File: config.mk
export PLATFORM = ihp-sg13g2
export DESIGN_NAME = cntrl_decode_pipe
export DESIGN_NICKNAME = d
export VERILOG_FILES = /design/src/rtl/cntrl_decode_pipe.sv
export SDC_FILE = /design/constraint.sdc
export NUM_CORES = 1
export LEC_CHECK = 0
export BUFFER_PORTS_ARGS = -buffer_cell sg13g2_buf_4
export CAP_MARGIN = 25
export CELL_PAD_IN_SITES_DETAIL_PLACEMENT = 0
export CELL_PAD_IN_SITES_GLOBAL_PLACEMENT = 1
export CORE_MARGIN = 18
export CORE_UTILIZATION = 25
export CTS_CLUSTER_SIZE = 6
export DETAILED_ROUTE_END_ITERATION = 12
export PLACE_DENSITY = 0.56
export SLEW_MARGIN = 20
export SYNTH_ARGS = -nofsm -noshare
export SYNTH_HDL_FRONTEND = slang
export SYNTH_SLANG_ARGS = --single-unit
File: constraint.sdc
create_clock -name clk -period 5.3 [get_ports clk]
set_input_delay 1.06 -clock clk [delete_from_list [all_inputs] [get_ports clk]]
set_output_delay 1.06 -clock clk [all_outputs]
set_load 0.1 [all_outputs]
File: src/rtl/cntrl_decode_pipe.sv
// Pipelined LEGv8 decode controller: decodes the IF/ID instruction, registers the ID/EX
// control bundle, owns the NZVC flags, inserts load-use bubbles and squashes wrong-path fetches.
module cntrl_decode_pipe #(
    parameter int REG_ADDR_W        = 5,
    parameter int LOAD_STALL_CYCLES = 1,    // legal range 1..3
    parameter bit FULL_COND         = 1'b0,
    parameter bit BR_FLUSH          = 1'b1
) (
    input  logic                  clk,
    input  logic                  rst_n,
    input  logic                  instr_valid,
    input  logic [31:0]           instr,
    input  logic                  fast_zero,
    input  logic                  ex_n,
    input  logic                  ex_z,
    input  logic                  ex_v,
    input  logic                  ex_c,
    output logic                  reg2loc,
    output logic                  br_tkn,
    output logic                  unc_br,
    output logic                  if_stall,
    output logic                  illegal,
    output logic                  ex_valid,
    output logic                  ex_reg_wr,
    output logic                  ex_mem_wr,
    output logic                  ex_mem_rd,
    output logic                  ex_alu_src,
    output logic                  ex_imm_add,
    output logic                  ex_set_flg,
    output logic                  ex_ldurb,
    output logic                  ex_movz,
    output logic                  ex_movk,
    output logic [2:0]            ex_alu_op,
    output logic [3:0]            ex_transfer,
    output logic [REG_ADDR_W-1:0] ex_rd,
    output logic [3:0]            flags_q
);

    localparam logic [9:0]  OP_ADDI  = 10'b1001000100;
    localparam logic [10:0] OP_ADDS  = 11'b10101011000;
    localparam logic [10:0] OP_SUBS  = 11'b11101011000;
    localparam logic [10:0] OP_LDUR  = 11'b11111000010;
    localparam logic [10:0] OP_STUR  = 11'b11111000000;
    localparam logic [10:0] OP_LDURB = 11'b00111000010;
    localparam logic [10:0] OP_STURB = 11'b00111000000;
    localparam logic [8:0]  OP_MOVZ  = 9'b110100101;
    localparam logic [8:0]  OP_MOVK  = 9'b111100101;
    localparam logic [5:0]  OP_B     = 6'b000101;
    localparam logic [7:0]  OP_BCOND = 8'b01010100;
    localparam logic [7:0]  OP_CBZ   = 8'b10110100;

    localparam logic [REG_ADDR_W-1:0] REG_ZR     = REG_ADDR_W'(31);
    localparam logic [1:0]            STALL_INIT = 2'(LOAD_STALL_CYCLES - 1);

    typedef enum logic {
        RUN,
        STALL
    } state_e;

    typedef struct packed {
        logic                  valid;
        logic                  reg_wr;
        logic                  mem_wr;
        logic                  mem_rd;
        logic                  alu_src;
        logic                  imm_add;
        logic                  set_flg;
        logic                  ldurb;
        logic                  movz;
        logic                  movk;
        logic [2:0]            alu_op;
        logic [3:0]            transfer;
        logic [REG_ADDR_W-1:0] rd;
    } ex_bundle_t;

    state_e     state_q, state_d;
    logic [1:0] cnt_q, cnt_d;
    logic       squash_q, squash_d;
    ex_bundle_t ex_q, ex_d;
    ex_bundle_t dec;

    logic       legal;
    logic       is_b, is_bcond, is_cbz;
    logic       dec_reg2loc;
    logic [3:0] eff_flags;
    logic       cond_ok;
    logic       lt;
    logic       run;
    logic [4:0] port2;
    logic       load_use;
    logic       hazard;
    logic       bubble;

    // Opcode fields consulted by no instruction in this subset, and the carry flag,
    // which no supported condition tests.
    logic unused_ok;
    assign unused_ok = ^{instr[15:10], eff_flags[0]};

    // NOTE: every variable written in an always_comb gets a default first, so no path
    // can leave it unassigned and infer a latch.
    always_comb begin
        dec         = '0;
        dec_reg2loc = 1'b0;
        legal       = 1'b0;
        is_b        = 1'b0;
        is_bcond    = 1'b0;
        is_cbz      = 1'b0;
        if (instr[31:22] == OP_ADDI) begin
            legal       = 1'b1;
            dec.alu_op  = 3'b010;
            dec.alu_src = 1'b1;
            dec.reg_wr  = 1'b1;
        end else if (instr[31:21] == OP_ADDS || instr[31:21] == OP_SUBS) begin
            legal       = 1'b1;
            dec.alu_op  = (instr[30]) ? 3'b011 : 3'b010;
            dec_reg2loc = 1'b1;
            dec.reg_wr  = 1'b1;
            dec.set_flg = 1'b1;
        end else if (instr[31:21] == OP_LDUR || instr[31:21] == OP_LDURB) begin
            legal        = 1'b1;
            dec.mem_rd   = 1'b1;
            dec.reg_wr   = 1'b1;
            dec.imm_add  = 1'b1;
            dec.alu_src  = 1'b1;
            dec.ldurb    = (instr[31:21] == OP_LDURB);
            dec.transfer = (instr[31:21] == OP_LDURB) ? 4'b0001 : 4'b1000;
        end else if (instr[31:21] == OP_STUR || instr[31:21] == OP_STURB) begin
            legal        = 1'b1;
            dec.mem_wr   = 1'b1;
            dec.transfer = (instr[31:21] == OP_STURB) ? 4'b0001 : 4'b1000;
        end else if (instr[31:23] == OP_MOVZ) begin
            legal      = 1'b1;
            dec.reg_wr = 1'b1;
            dec.movz   = 1'b1;
        end else if (instr[31:23] == OP_MOVK) begin
            legal      = 1'b1;
            dec.reg_wr = 1'b1;
            dec.movk   = 1'b1;
        end else if (instr[31:26] == OP_B) begin
            legal = 1'b1;
            is_b  = 1'b1;
        end else if (instr[31:24] == OP_BCOND) begin
            legal    = 1'b1;
            is_bcond = 1'b1;
        end else if (instr[31:24] == OP_CBZ) begin
            legal  = 1'b1;
            is_cbz = 1'b1;
        end
        dec.valid = legal;
        dec.rd    = dec.reg_wr ? REG_ADDR_W'(instr[4:0]) : REG_ZR;
    end

    // A flag-setting instruction in EX has not yet written flags_q; a B.cond right behind
    // it must see its result.
    assign eff_flags = (ex_q.valid && ex_q.set_flg) ? {ex_n, ex_z, ex_v, ex_c} : flags_q;
    assign lt        = eff_flags[3] ^ eff_flags[1];

    always_comb begin
        cond_ok = 1'b0;
        if (FULL_COND) begin
            case (instr[3:0])
                4'h0:    cond_ok = eff_flags[2];
                4'h1:    cond_ok = !eff_flags[2];
                4'hA:    cond_ok = !lt;
                4'hB:    cond_ok = lt;
                4'hC:    cond_ok = !eff_flags[2] && !lt;
                4'hD:    cond_ok = eff_flags[2] || lt;
                default: cond_ok = 1'b0;
            endcase
        end else begin
            cond_ok = (instr[3:0] == 4'hB) && lt;
        end
    end

    assign run     = (state_q == RUN);
    assign illegal = instr_valid && !legal;
    assign reg2loc = dec_reg2loc;
    // A fetch that is about to be squashed is wrong-path and must not redirect the PC.
    assign br_tkn  = instr_valid && run && !squash_q &&
                     (is_b || (is_cbz && fast_zero) || (is_bcond && cond_ok));
    assign unc_br  = instr_valid && run && !squash_q && is_b;

    // Branch operands are resolved in ID and never wait on a load, so branches are excluded.
    assign port2    = dec_reg2loc ? instr[20:16] : instr[4:0];
    assign load_use = ex_q.valid && ex_q.mem_rd && (ex_q.rd != REG_ZR) &&
                      ((ex_q.rd == REG_ADDR_W'(instr[9:5])) || (ex_q.rd == REG_ADDR_W'(port2)));
    assign hazard   = run && !squash_q && instr_valid && legal &&
                      !(is_b || is_bcond || is_cbz) && load_use;

    always_comb begin
        state_d  = state_q;
        cnt_d    = cnt_q;
        if_stall = 1'b0;
        case (state_q)
            RUN: begin
                if (hazard) begin
                    if_stall = 1'b1;
                    state_d  = STALL;
                    cnt_d    = STALL_INIT;
                end
            end
            STALL: begin
                if (cnt_q != 2'd0) begin
                    if_stall = 1'b1;
                    cnt_d    = cnt_q - 2'd1;
                end else begin
                    state_d = RUN;
                end
            end
            default: state_d = RUN;
        endcase
        squash_d = BR_FLUSH && br_tkn;
        bubble   = !instr_valid || illegal || if_stall || squash_q;
        ex_d     = bubble ? '0 : dec;
    end

    // NOTE: state registers use non-blocking assignments so every flop samples the
    // pre-edge values regardless of statement order.
    always_ff @(posedge clk or negedge rst_n) begin
        if (!rst_n) begin
            state_q  <= RUN;
            cnt_q    <= 2'd0;
            squash_q <= 1'b0;
            ex_q     <= '0;
            flags_q  <= 4'b0000;
        end else begin
            state_q  <= state_d;
            cnt_q    <= cnt_d;
            squash_q <= squash_d;
            ex_q     <= ex_d;
            if (ex_q.valid && ex_q.set_flg) begin
                flags_q <= {ex_n, ex_z, ex_v, ex_c};
            end
        end
    end

    assign ex_valid    = ex_q.valid;
    assign ex_reg_wr   = ex_q.reg_wr;
    assign ex_mem_wr   = ex_q.mem_wr;
    assign ex_mem_rd   = ex_q.mem_rd;
    assign ex_alu_src  = ex_q.alu_src;
    assign ex_imm_add  = ex_q.imm_add;
    assign ex_set_flg  = ex_q.set_flg;
    assign ex_ldurb    = ex_q.ldurb;
    assign ex_movz     = ex_q.movz;
    assign ex_movk     = ex_q.movk;
    assign ex_alu_op   = ex_q.alu_op;
    assign ex_transfer = ex_q.transfer;
    assign ex_rd       = ex_q.rd;

endmodule

File: ihp-sg13g2_excerpts/config.mk
# From ihp-sg13g2/config.mk (excerpt)
# A value set with ?= is a default, which the design's own settings replace.
export DONT_USE_CELLS += \
sg13g2_lgcp_1 \
sg13g2_sighold \
sg13g2_slgcp_1 \
sg13g2_dfrbp_2
export MIN_ROUTING_LAYER    ?= Metal2
export MAX_ROUTING_LAYER    ?= Metal5
File: ihp-sg13g2_excerpts/tech.lef
# From ihp-sg13g2/lef/sg13g2_tech.lef (excerpt)
LAYER Metal2
  TYPE ROUTING ;
  DIRECTION VERTICAL ;
  PITCH 0.48 ;
  WIDTH 0.20 ;
END Metal2
LAYER Metal3
  TYPE ROUTING ;
  DIRECTION HORIZONTAL ;
  PITCH 0.42 ;
  WIDTH 0.20 ;
END Metal3
LAYER Metal4
  TYPE ROUTING ;
  DIRECTION VERTICAL ;
  PITCH 0.48 ;
  WIDTH 0.20 ;
END Metal4
LAYER Metal5
  TYPE ROUTING ;
  DIRECTION HORIZONTAL ;
  PITCH 0.42 ;
  WIDTH 0.20 ;
END Metal5
# From ihp-sg13g2/lef/sg13g2_stdcell.lef (excerpt)
SITE CoreSite
  CLASS CORE ;
  SIZE 0.48 BY 3.78 ;
END CoreSite
File: ihp-sg13g2_excerpts/setRC.tcl
# From ihp-sg13g2/setRC.tcl (excerpt)
# Resistance in kohm and capacitance in pF, per um of wire. Final timing uses extracted values instead.
set_layer_rc -layer Metal2 -resistance 2.53519E-03 -capacitance 1.69121E-04
set_layer_rc -layer Metal3 -resistance 1.54329E-03 -capacitance 1.82832E-04
set_layer_rc -layer Metal4 -resistance 6.31424E-04 -capacitance 1.66454E-04
set_layer_rc -layer Metal5 -resistance 6.84051E-04 -capacitance 8.57431E-05
set_wire_rc -signal -resistance 2.07259E-03 -capacitance 1.73072E-04
set_wire_rc -clock -resistance 2.48603E-03 -capacitance 1.44812E-04
File: ihp-sg13g2_excerpts/cells.lib
/* Parts of the Liberty data used for synthesis and timing (excerpt, values as in the source). It
   holds, for a selection of cell families, the type with the most total area after synthesis of the
   first run. Some cells of the worst setup path after synthesis of the first run are included.
   Delay tables are given for some arcs of that path. The other tables are samples, cut to their
   first index points. Other cells, attributes and tables are omitted. */
/* ihp-sg13g2/lib/sg13g2_stdcell_typ_1p20V_25C.lib */
library (sg13g2_stdcell_typ_1p20V_25C) {
  delay_model : table_lookup;
  capacitive_load_unit (1,pf);
  leakage_power_unit : "1pW";
  time_unit : "1ns";
  voltage_unit : "1V";
  nom_temperature : 25;
  nom_voltage : 1.2;
  operating_conditions (sg13g2_stdcell_typ_1p20V_25C) {
    process : 1;
    temperature : 25;
    voltage : 1.2;
  }
  lu_table_template (TIMING_DELAY_7x7ds1) {
    variable_1 : input_net_transition;
    variable_2 : total_output_net_capacitance;
  }
  power_lut_template (passive_POWER_7x1ds1) {
    variable_1 : input_transition_time;
  }
  cell (sg13g2_a21oi_2) {
    area : 14.5152;
    pin (Y) {
      direction : "output";
      function : "!((A1*A2)+B1)";
      timing () {
        related_pin : "A1";
        timing_sense : negative_unate;
        timing_type : combinational;
        cell_rise (TIMING_DELAY_7x7ds1) {
          index_1 ("0.0186, 0.0966, 0.174, 0.3294, 0.6408, 1.263, 2.5074");
          index_2 ("0.001, 0.0468, 0.078, 0.1296, 0.216, 0.36, 0.6");
          values ( \
            "0.0426892, 0.17852, 0.269002, 0.418546, 0.668609, 1.08553, 1.78121", \
            "0.0672979, 0.210893, 0.301835, 0.45173, 0.702437, 1.11971, 1.81559", \
            "0.0802396, 0.238021, 0.330107, 0.480263, 0.7311, 1.14825, 1.84389", \
            "0.0951889, 0.285704, 0.384, 0.537452, 0.789222, 1.20678, 1.90207", \
            "0.110399, 0.361723, 0.476112, 0.64425, 0.905577, 1.32634, 2.02224", \
            "0.124845, 0.46811, 0.612654, 0.813549, 1.10723, 1.55231, 2.25791", \
            "0.1438, 0.608124, 0.804323, 1.06648, 1.4228, 1.93615, 2.69882" \
          );
        }
      }
    }
    pin (A1) {
      direction : "input";
      capacitance : 0.00581304;
    }
    pin (A2) {
      direction : "input";
      capacitance : 0.00608028;
    }
    pin (B1) {
      direction : "input";
      capacitance : 0.00564011;
    }
  }
  cell (sg13g2_dfrbpq_1) {
    area : 48.9888;
    cell_leakage_power : 510.516;
    pin (Q) {
      direction : "output";
      function : "IQ";
    }
    pin (CLK) {
      direction : "input";
      capacitance : 0.00276968;
      internal_power () {
        rise_power (passive_POWER_7x1ds1) {
          index_1 ("0.0186, 0.0966, 0.174");
          values ( \
            "0.0110468, 0.0106605, 0.0106869" \
          );
        }
      }
    }
    pin (D) {
      direction : "input";
      capacitance : 0.00141962;
    }
    pin (RESET_B) {
      direction : "input";
      capacitance : 0.00508666;
    }
    ff (IQ,IQN) {
      clear : "RESET_B'";
      clocked_on : "CLK";
      next_state : "D";
    }
  }
  cell (sg13g2_inv_4) {
    area : 10.8864;
    pin (Y) {
      direction : "output";
      function : "!(A)";
      timing () {
        related_pin : "A";
        timing_sense : negative_unate;
        timing_type : combinational;
        cell_rise (TIMING_DELAY_7x7ds1) {
          index_1 ("0.0186, 0.0966, 0.174, 0.3294, 0.6408, 1.263, 2.5074");
          index_2 ("0.001, 0.0936, 0.156, 0.2592, 0.432, 0.72, 1.2");
          values ( \
            "0.01671, 0.0844096, 0.127816, 0.19952, 0.319393, 0.519524, 0.852236", \
            "0.031066, 0.126824, 0.17191, 0.243966, 0.363921, 0.563875, 0.897199", \
            "0.0379709, 0.16034, 0.210845, 0.285806, 0.406411, 0.6062, 0.939507", \
            "0.0459545, 0.212193, 0.275806, 0.363018, 0.491678, 0.694287, 1.02737", \
            "0.0547583, 0.287164, 0.373185, 0.487323, 0.642389, 0.864387, 1.20605", \
            "0.0626853, 0.384039, 0.507319, 0.662527, 0.868879, 1.14411, 1.53181", \
            "0.0663318, 0.503964, 0.678712, 0.903827, 1.19042, 1.56368, 2.05668" \
          );
        }
      }
    }
    pin (A) {
      direction : "input";
      capacitance : 0.0112211;
    }
  }
  cell (sg13g2_mux2_1) {
    area : 18.144;
    cell_leakage_power : 246.339;
    pin (X) {
      direction : "output";
      function : "(!S*A0)+(S*A1)";
    }
    pin (A0) {
      direction : "input";
      capacitance : 0.00278055;
    }
    pin (A1) {
      direction : "input";
      capacitance : 0.00288461;
    }
    pin (S) {
      direction : "input";
      capacitance : 0.00505031;
    }
  }
  cell (sg13g2_nor2_1) {
    area : 7.2576;
    cell_leakage_power : 82.9235;
    pin (Y) {
      direction : "output";
      function : "!(A+B)";
    }
    pin (A) {
      direction : "input";
      capacitance : 0.00304068;
    }
    pin (B) {
      direction : "input";
      capacitance : 0.00291906;
    }
  }
  cell (sg13g2_o21ai_1) {
    area : 9.072;
    cell_leakage_power : 126.64;
    pin (Y) {
      direction : "output";
      function : "!((A1+A2)*B1)";
    }
    pin (A1) {
      direction : "input";
      capacitance : 0.00337155;
    }
    pin (A2) {
      direction : "input";
      capacitance : 0.0033406;
    }
    pin (B1) {
      direction : "input";
      capacitance : 0.00320963;
    }
  }
  cell (sg13g2_or2_1) {
    area : 9.072;
    pin (X) {
      direction : "output";
      function : "(A+B)";
      timing () {
        related_pin : "A";
        timing_sense : positive_unate;
        timing_type : combinational;
        cell_fall (TIMING_DELAY_7x7ds1) {
          index_1 ("0.0186, 0.0966, 0.174, 0.3294, 0.6408, 1.263, 2.5074");
          index_2 ("0.001, 0.0234, 0.039, 0.0648, 0.108, 0.18, 0.3");
          values ( \
            "0.0927283, 0.157376, 0.193404, 0.251186, 0.347438, 0.507274, 0.773598", \
            "0.122088, 0.187558, 0.223618, 0.281505, 0.377676, 0.537585, 0.803749", \
            "0.142595, 0.209748, 0.246085, 0.304107, 0.400403, 0.56034, 0.826462", \
            "0.172335, 0.242905, 0.279786, 0.338107, 0.434607, 0.594686, 0.861024", \
            "0.213307, 0.291009, 0.328787, 0.387454, 0.484162, 0.64445, 0.910705", \
            "0.26711, 0.357022, 0.396859, 0.456482, 0.553222, 0.713341, 0.979829", \
            "0.336375, 0.446058, 0.490839, 0.553883, 0.653295, 0.813734, 1.08136" \
          );
        }
      }
    }
    pin (A) {
      direction : "input";
      capacitance : 0.00246875;
    }
    pin (B) {
      direction : "input";
      capacitance : 0.00229712;
    }
  }
  cell (sg13g2_xnor2_1) {
    area : 14.5152;
    cell_leakage_power : 194.767;
    pin (Y) {
      direction : "output";
      function : "!(A^B)";
    }
    pin (A) {
      direction : "input";
      capacitance : 0.00562179;
    }
    pin (B) {
      direction : "input";
      capacitance : 0.00508831;
    }
  }
}
# Cells and area after synthesis of the first run, for the excerpt's cell types
synth_cells_by_type:
  columns: ["lib_cell", "n", "total_area_um2"]
  rows:
  - ["dfrbpq_1", 26, 1273.7]
  - ["mux2_1", 9, 163.3]
  - ["nor2_1", 14, 101.6]
  - ["xnor2_1", 7, 101.6]
  - ["o21ai_1", 8, 72.6]
  - ["or2_1", 7, 63.5]
  - ["a21oi_2", 1, 14.5]
  - ["inv_4", 1, 10.9]
  - ["other types (24)", 88, 943.4]
  - ["total", 161, 2745.1]

# Cell delays on the worst setup path before layout of the first run
# OpenSTA, ideal clock, no wires.
synth_path_start:
  path_type: "input-to-output"
  input_arrival_ns: 1.0600
synth_arcs:
  columns: ["lib_cell", "pins", "edge_in_out", "input_slew_ns", "load_cap_pF", "cell_delay_ns", "out_arrival_ns"]
  rows:
  - ["or2_1", "A to X", "fall to fall", 0.0000, 0.0025, 0.0900, 1.1500]
  - ["or2_1", "A to X", "fall to fall", 0.0262, 0.0083, 0.1168, 1.2668]
  - ["or2_2", "A to X", "fall to fall", 0.0438, 0.0226, 0.1676, 1.4344]
  - ["inv_4", "A to Y", "fall to rise", 0.0623, 0.1255, 0.1308, 1.5652]
  - ["mux2_1", "S to X", "rise to fall", 0.1364, 0.0051, 0.1949, 1.7601]
  - ["xnor2_1", "B to Y", "fall to rise", 0.0406, 0.0060, 0.0850, 1.8451]
  - ["nand2_2", "B to Y", "rise to fall", 0.1297, 0.0081, 0.0818, 1.9270]
  - ["or3_2", "B to X", "fall to fall", 0.0549, 0.0059, 0.1853, 2.1122]
  - ["a21oi_2", "A1 to Y", "fall to rise", 0.0457, 0.0148, 0.0929, 2.2052]
  - ["or2_1", "B to X", "rise to rise", 0.0927, 0.1014, 0.3674, 2.5725]
synth_path_end:
  arrival_ns: 2.5725
  required_time_ns: 4.2400
  path_slack_ns: 1.6675

==> results of run 1 <==
Yosys cell counts (5+ instances only):
| master | n | area share |
|---|---|---|
| xnor2_1 | 7 | 0.037 |
| and2_1 | 6 | 0.020 |
| nor3_2 | 6 | 0.036 |
| mux2_1 | 9 | 0.059 |
| nand4_1 | 6 | 0.024 |
| nor2b_1 | 5 | 0.017 |
| nor3_1 | 6 | 0.020 |
| nor4_1 | 7 | 0.028 |
| dfrbpq_1 | 26 | 0.46 |
| xor2_1 | 5 | 0.026 |
| nand2_1 | 5 | 0.013 |
| nor2_1 | 14 | 0.037 |
| or2_1 | 7 | 0.023 |
| inv_1 | 10 | 0.020 |
| o21ai_1 | 8 | 0.026 |
cells by family after synthesis:
kind of cell / Yosys count / share of synthesized area
AO/OA/AOI/OAI: 14 / 0.0495
buffers and inverters: 17 / 0.0595
multiplexers: 9 / 0.0595
other: 1 / 0.00264
AND/OR/NAND/NOR: 82 / 0.301
XOR/XNOR: 12 / 0.0635
flip-flops: 26 / 0.464
state kept, by name, summed over array words and instances, names as in the netlist, 2 cells and up:
name	cells
flags_q	4
ex_rd	5
ex_alu_op	2
cnt_q	2
ex_transfer	2
cell usage in the layout (no fill, tap or decap):
| cell type | n |
|---|---|
| or4_1 | 1 |
| a21oi_2 | 1 |
| nor4_2 | 1 |
| o21ai_1 | 8 |
| buf_1 | 4 |
| tielo | 3 |
| or2_1 | 7 |
| dfrbpq_1 | 26 |
| nand3b_1 | 4 |
| xnor2_1 | 7 |
| or2_2 | 1 |
| buf_4 | 66 |
| or3_2 | 1 |
| inv_1 | 12 |
| nand3_1 | 2 |
| mux2_1 | 9 |
| nor2_2 | 4 |
| nor2_1 | 14 |
| a22oi_1 | 2 |
| nand4_1 | 6 |
| nor3_2 | 6 |
| and2_1 | 6 |
| a21oi_1 | 3 |
| inv_4 | 1 |
| nor2b_1 | 5 |
| nand2_2 | 2 |
| nand2b_1 | 4 |
| nor4_1 | 7 |
| nor3_1 | 6 |
| xor2_1 | 5 |
| nand2_1 | 5 |
cell type report:
| class | count | area, µm² |
|---|---|---|
| fill | 720 | 6970 |
| multi-input combinational | 117 | 1300 |
| sequential | 26 | 1270 |
| timing repair buffer | 65 | 914 |
| clock buffer | 5 | 72.6 |
| inverter | 11 | 65.3 |
| tie | 3 | 21.8 |
| clock inverter | 2 | 10.9 |
routing by layer:
metal / up-vias / GRT usage
Metal1: 705 / -
Metal2: 555 / 0.122
Metal3: 10 / 0.0753
Metal4: 0 / 0
Metal5: - / 0
power breakdown:
part	internal (mW)	switching [mW]	total, mW
registers	0.263	0.00126	0.265
logic	0.0224	0.0312	0.0537
clock network	0.0360	0.0407	0.0771
how the worst min path moves through the flow:
stage,from,to,cells after the start
3_5_place_dp,cnt_q[1],cnt_q[1],2
6_report,cnt_q[1],cnt_q[1],2
5_1_grt,cnt_q[1],cnt_q[1],2
3_3_place_gp,cnt_q[1],cnt_q[1],2
2_1_floorplan,cnt_q[1],cnt_q[1],2
4_1_cts,cnt_q[1],cnt_q[1],2
worst reg2reg max path, delay by kind of cell, from the launching register on:
family	cells	stage delay, ps
AO/OA/AOI/OAI	1	90
buffers and inverters	1	230
flip-flops	1	250
AND/OR/NAND/NOR	6	850
==> impl_metrics.yaml, run 1 <==
routing:
  routed-wl-metal3_mm: 2.83
  antenna_left: 0
  drt-pass1-iter-count: 4
  metal4_length_um: 42
  wl_mm: 6.63
  drc: 0
  highest_layer: "Metal4"
  vias: 1270
  drtIter0Drc: 54
  via_per_inst: 5.55
  wl_metal2_mm: 3.76
  wire_per_inst_um: 28.9
floorplan:
  die_h_um: 141
  initial_core_util: 0.258
  dieArea_um2: 19800
  nWellTaps: 0
  io_pins: 71
  core-area_um2: 10600
  die_x_um: 141
  rows: 27
clock_tree:
  clk_latency_ps: 190
  postCtsSetupBuffers: 0
  htreeDepth: 2
  clock_sinks: 26
  numCtsBuffers: 5
  cts_resized: 0
  cts_tree: "done"
  clk_pin_slew_ps: 50
  cts-root-buf: "buf_4"
  holdBufCountCts: 0
  clk_path_buf_depth: 2
final_layout:
  final_nets: 269
  drive_above_1_share: 0.362
  antenna_cells: 0
  post-route-util: 0.344
  final_cell_count_no_fill: 229
  areaGrowthSynthToFinish_pct: 33.3
  finalInstanceArea_um2: 3660
timing:
  hold_slack_ps: 299
  rsz0062_at_grt: "false"
  drv_slew: 0
  skew_ps: 2.98
  setup_slack_ps: 1680
  slew_headroom: 0.811
  fanout_violations: 0
  tns_ps: 0
  period_minus_slack_ps: 3620
  finalSetupViolCount: 0
  worst_pin_slew_ps: 473
  max_freq_ghz: 0.276
  period_share: 0.684
  finalHoldViolCount: 0
critical_path:
  slowest_delay_ps: 190
  r2r_start: "ex_rd[3]"
  start_kind: "primary input"
  reg2regPathDepth: 8
  slowest_stage: "or3_2"
  crit_chain: "buf_4 -> nand3b_1 -> or2_1 -> or2_2 -> inv_4 -> mux2_1 -> xnor2_1 -> nand2_2 -> or3_2 -> a21oi_2 -> or2_1 -> buf_4"
  startpoint: "instr[29]"
  cp-end-kind: "output port"
  reg2reg_slack_ps: 3720
  crit_family: "simple AND/OR/NAND/NOR gates"
  worst-path-buf-inv: 3
  worstPathArrival_ps: 2560
  crit_cells: 12
  crit_type: "in2out"
  worstReg2RegEnd: "ex_transfer[3]"
  critPathMaxFanout: 8
  crit_end: "if_stall"
  cp.required_ps: 4240
power_and_ir_drop:
  vdd_ir_drop_max_uv: 441
  p_leak_nw: 453
  p_total_uw: 395
  power_density_nw_per_um2: 108
synth:
  yosysUniqueCellTypes: 32
  syn_inst: 161
  synth_seq_cells: 26
  avgSynthCellArea_um2: 17.1
  seq_area_frac_synth: 0.464
  ys.warnings.count: 1
  synthesis.area_um2: 2750
  synthFlopType: "dfrbpq_1"
placement:
  place.gp.congestion: 0.514
  place_ws_ps: 1660
  postPlaceCellArea_um2: 3580
  dp_hpwl_mm: 5.62
  io_buffers: 61
  post-place-cells: 222
global_routing:
  grt_pass1_vias: 1418
  gr-total-overflow: 0
  grt_pass1_wl_mm: 10.1
  grt_antenna_before_repair: 0
  globalRouteTotalUtil: 0.0480
  grt_start_max_net_pins: 9
status:
  status: "complete, no violations"
worst_hold_path:
  hp-class: "reg2reg"
flow_run:
  drv_cap: 0
(Power assumes the default switching activity.)
==> run 2, diff against run 1 <==
==> constraint.sdc (replaced) <==
create_clock -name clk -period 3.49 [get_ports clk]
set_input_delay 0.698 -clock clk [delete_from_list [all_inputs] [get_ports clk]]
set_output_delay 0.698 -clock clk [all_outputs]
set_load 0.1 [all_outputs]
==> impl_metrics.yaml, run 2 (synthesized netlist as in run 1, its figures left out) <==
final_layout:
  final_common_cell: "buf_4"
  final_nets: 270
  post-route-util: 0.345
  areaGrowthSynthToFinish_pct: 33.6
  finalInstanceArea_um2: 3670
  drive_above_1_share: 0.361
  final_cell_mix: "buf_4 (66), dfrbpq_1 (26), nor2_1 (14)"
  n_fill_cell: 712
  antenna_cells: 0
  largest_reg_flops: 5
critical_path:
  cp-end-kind: "output port"
  cp.required_ps: 2790
  worstPathArrival_ps: 2200
  reg2reg_slack_ps: 1890
  worstReg2RegEnd: "ex_transfer[3]"
  start_kind: "primary input"
  crit_type: "in2out"
  r2r_start: "ex_rd[1]"
  reg2regPathDepth: 8
  critPathMaxFanout: 7
routing:
  drc: 0
  metal4_length_um: 100
  wire_per_inst_um: 28.4
  drt-pass1-iter-count: 4
  drtIter0Drc: 40
  vias: 1310
  via_per_inst: 5.70
  antenna_left: 0
  routed-wl-metal3_mm: 2.77
  wl_mm: 6.52
  wl_metal2_mm: 3.66
clock_tree:
  clk_latency_ps: 190
  holdBufCountCts: 0
  numCtsBuffers: 5
  htreeDepth: 2
  clk_pin_slew_ps: 50
  clk_path_buf_depth: 2
  cts-root-buf: "buf_4"
  clock_sinks: 26
  postCtsSetupBuffers: 0
  cts_tree: "done"
  cts_resized: 0
timing:
  hold_slack_ps: 299
  period_share: 0.831
  rsz0062_at_grt: "false"
  setup_slack_ps: 589
  tns_ps: 0
  period_minus_slack_ps: 2900
  finalSetupViolCount: 0
  worst_pin_slew_ps: 266
  fanout_violations: 0
  drv_slew: 0
  skew_ps: 4.04
  slew_headroom: 0.894
  max_freq_ghz: 0.345
  finalHoldViolCount: 0
floorplan:
  io_pins: 71
  die_h_um: 141
  core-area_um2: 10600
  rows: 27
  nWellTaps: 0
  initial_core_util: 0.258
  die_x_um: 141
  dieArea_um2: 19800
global_routing:
  grt_antenna_before_repair: 0
  grt_pass1_wl_mm: 9.78
  globalRouteTotalUtil: 0.0457
  grt_start_max_net_pins: 9
  grt_pass1_vias: 1418
  gr-total-overflow: 0
worst_hold_path:
  holdCritStartpoint: "cnt_q[1]"
  holdPathStages: 2
  hp-class: "reg2reg"
  whs_endpoint: "cnt_q[1]"
power_and_ir_drop:
  p_leak_nw: 455
  vdd_ir_drop_max_uv: 1500
  power_density_nw_per_um2: 163
placement:
  place.gp.congestion: 0.508
  place_ws_ps: 569
  postPlaceCellArea_um2: 3580
  io_buffers: 61
  dp_hpwl_mm: 5.63
flow_run:
  drv_cap: 0
status:
  status: "complete, no violations"
-- run 2: layer usage --
metal | track usage | part of all wire
Metal5 | 0 | 0
Metal4 | 0 | 0.015
Metal3 | 0.0717 | 0.42
Metal2 | 0.117 | 0.56
-- run 2: metrics by stage --
| stage | power (mW) | instances |
|---|---|---|
| global placement | 0.490 | 223 |
| detailed placement | 0.490 | 223 |
| finish | 0.599 | 230 |
| global route | 0.622 | 230 |
| floorplan | 0.454 | 163 |
| CTS | 0.605 | 230 |
-- run 2: worst max-delay path by stage --
stage / from / to / slack, ps / cells after the start
finish: instr[31] / if_stall / 590 / 12
CTS: instr[31] / if_stall / 560 / 12
global route: instr[22] / if_stall / 470 / 12
global placement: instr[29] / if_stall / 550 / 12
detailed placement: instr[29] / if_stall / 570 / 12
floorplan: instr[23] / if_stall / 580 / 10
-- run 2: power breakdown --
group / switching [mW] / internal (mW)
Clock: 0.0609 / 0.0547
Combinational: 0.0473 / 0.0341
Sequential: 0.00193 / 0.400
-- run 2: critical path: stages --
cell and delay (ps):
buf_4 90, nand3b_1 80, or2_1 130, or2_2 190
inv_4 70, mux2_1 170, xnor2_1 90, nand2_2 90
or3_2 190, a21oi_2 120, or2_1 120, buf_4 170
-- run 2: final cells by class --
| class | count | area (µm²) | area share |
|---|---|---|---|
| multi-input cells | 117 | 1300 | 0.355 |
| clock buffers | 5 | 72.6 | 0.0198 |
| tie cells | 3 | 21.8 | 0.00594 |
| inverters | 11 | 65.3 | 0.0178 |
| flip-flops and latches | 26 | 1270 | 0.347 |
| clock inverters | 2 | 10.9 | 0.00297 |
| repair buffers | 66 | 922 | 0.251 |
==> run 3, diff against run 2 <==
==> constraint.sdc (replaced) <==
create_clock -name clk -period 3.03 [get_ports clk]
set_input_delay 0.606 -clock clk [delete_from_list [all_inputs] [get_ports clk]]
set_output_delay 0.606 -clock clk [all_outputs]
set_load 0.1 [all_outputs]
==> impl_metrics.yaml, run 3 (synthesized netlist as in run 1, its figures left out) <==
power_and_ir_drop:
  power_density_nw_per_um2: 189
  p_leak_nw: 453
  vdd_ir_drop_max_uv: 1580
placement:
  post-place-cells: 222
  place.gp.congestion: 0.514
  io_buffers: 61
  dp_hpwl_mm: 5.62
global_routing:
  gr-total-overflow: 0
  grt_antenna_before_repair: 0
  grt_pass1_vias: 1432
  grt_pass1_wl_mm: 10.0
  globalRouteTotalUtil: 0.0470
  grt_start_max_net_pins: 9
critical_path:
  crit_chain: "buf_4 -> nand3b_1 -> or2_1 -> or2_2 -> inv_4 -> mux2_1 -> xnor2_1 -> nand2_2 -> or3_2 -> a21oi_2 -> or2_1 -> buf_4"
  cp-end-kind: "output port"
  r2r_start: "ex_rd[1]"
  worstPathArrival_ps: 2110
  cp.required_ps: 2420
  crit_type: "in2out"
  reg2regPathDepth: 8
  start_kind: "primary input"
  worstReg2RegEnd: "ex_transfer[3]"
  slowest_delay_ps: 190
  critPathMaxFanout: 8
  slowest_stage: "or3_2"
  reg2reg_slack_ps: 1510
floorplan:
  die_h_um: 141
  io_pins: 71
  die_x_um: 141
  core-area_um2: 10600
  dieArea_um2: 19800
  rows: 27
  nWellTaps: 0
  initial_core_util: 0.258
clock_tree:
  clk_latency_ps: 190
  cts-root-buf: "buf_4"
  cts_resized: 0
  htreeDepth: 2
  holdBufCountCts: 0
  numCtsBuffers: 5
  clk_path_buf_depth: 2
  postCtsSetupBuffers: 0
  cts_tree: "done"
  clk_pin_slew_ps: 50
  clock_sinks: 26
worst_hold_path:
  hp-class: "reg2reg"
  whs_endpoint: "cnt_q[1]"
  holdCritStartpoint: "cnt_q[1]"
  holdPathStages: 2
routing:
  drt-pass1-iter-count: 4
  drc: 0
  wire_per_inst_um: 28.8
  drtIter0Drc: 51
  via_per_inst: 5.63
  vias: 1290
  wl_mm: 6.59
  antenna_left: 0
timing:
  fanout_violations: 0
  period_minus_slack_ps: 2710
  drv_slew: 0
  rsz0062_at_grt: "false"
  max_freq_ghz: 0.368
  finalHoldViolCount: 0
  tns_ps: 0
  period_share: 0.896
  skew_ps: 2.24
  slew_headroom: 0.809
  finalSetupViolCount: 0
  worst_pin_slew_ps: 478
final_layout:
  final_cell_mix: "buf_4 (66), dfrbpq_1 (26), nor2_1 (14)"
  largest_reg_flops: 5
  final_nets: 269
  final_cell_count_no_fill: 229
  antenna_cells: 0
  areaGrowthSynthToFinish_pct: 33.4
  final_common_cell: "buf_4"
  drive_above_1_share: 0.367
flow_run:
  drv_cap: 0
status:
  status: "complete, no violations"
[run 3: cell count changes in the layout (fill, tap and decap cells not counted), sizes merged]
cell,delta
buf,-1
[run 3: critical path: cells and delay by family]
| family | cells | cell delay (ps) |
|---|---|---|
| AND/OR/NAND/NOR | 6 | 790 |
| buffers and inverters | 3 | 330 |
| multiplexers | 1 | 170 |
| AO/OA/AOI/OAI | 1 | 120 |
| XOR/XNOR | 1 | 90 |
[run 3: metrics by stage]
| stage | setup WS, ps | cell area [µm²] | hold slack, ps | util | total power [mW] |
|---|---|---|---|---|---|
| final | 315 | 3660 | 300 | 0.344 | 0.692 |
| after global routing | 166 | 3660 | 333 | 0.344 | 0.714 |
| after CTS | 294 | 3660 | 302 | 0.344 | 0.696 |
| after detailed placement | 298 | 3580 | 287 | 0.337 | 0.564 |
| after global placement | 277 | 3580 | 282 | 0.337 | 0.564 |
| after floorplan | 305 | 2760 | 268 | - | 0.523 |
[run 3: worst max-delay path by stage]
stage,startpoint,slack (ps),to
after detailed placement,instr[29],300,if_stall
after global placement,instr[29],280,if_stall
after global routing,instr[29],170,if_stall
after floorplan,instr[23],310,if_stall
final,instr[29],320,if_stall
after CTS,instr[29],290,if_stall
[run 3: routing by layer]
metal,vias up,global-route usage,wire [µm]
Metal1,703,-,-
Metal5,-,0,0
Metal4,0,0,53
Metal3,13,0.0718,2810
Metal2,574,0.122,3730
[run 3: cell type report]
cell class | count | area (µm²)
inverter | 11 | 65.3
timing repair buffer | 65 | 916
fill | 713 | 6970
clock inverter | 2 | 10.9
tie | 3 | 21.8
sequential | 26 | 1270
multi-input combinational | 117 | 1300
clock buffer | 5 | 72.6
[run 3: power by group]
part,switching (mW),internal (mW),total (mW)
clock network,0.0713,0.0630,0.135
registers,0.00220,0.461,0.463
logic,0.0545,0.0394,0.0939
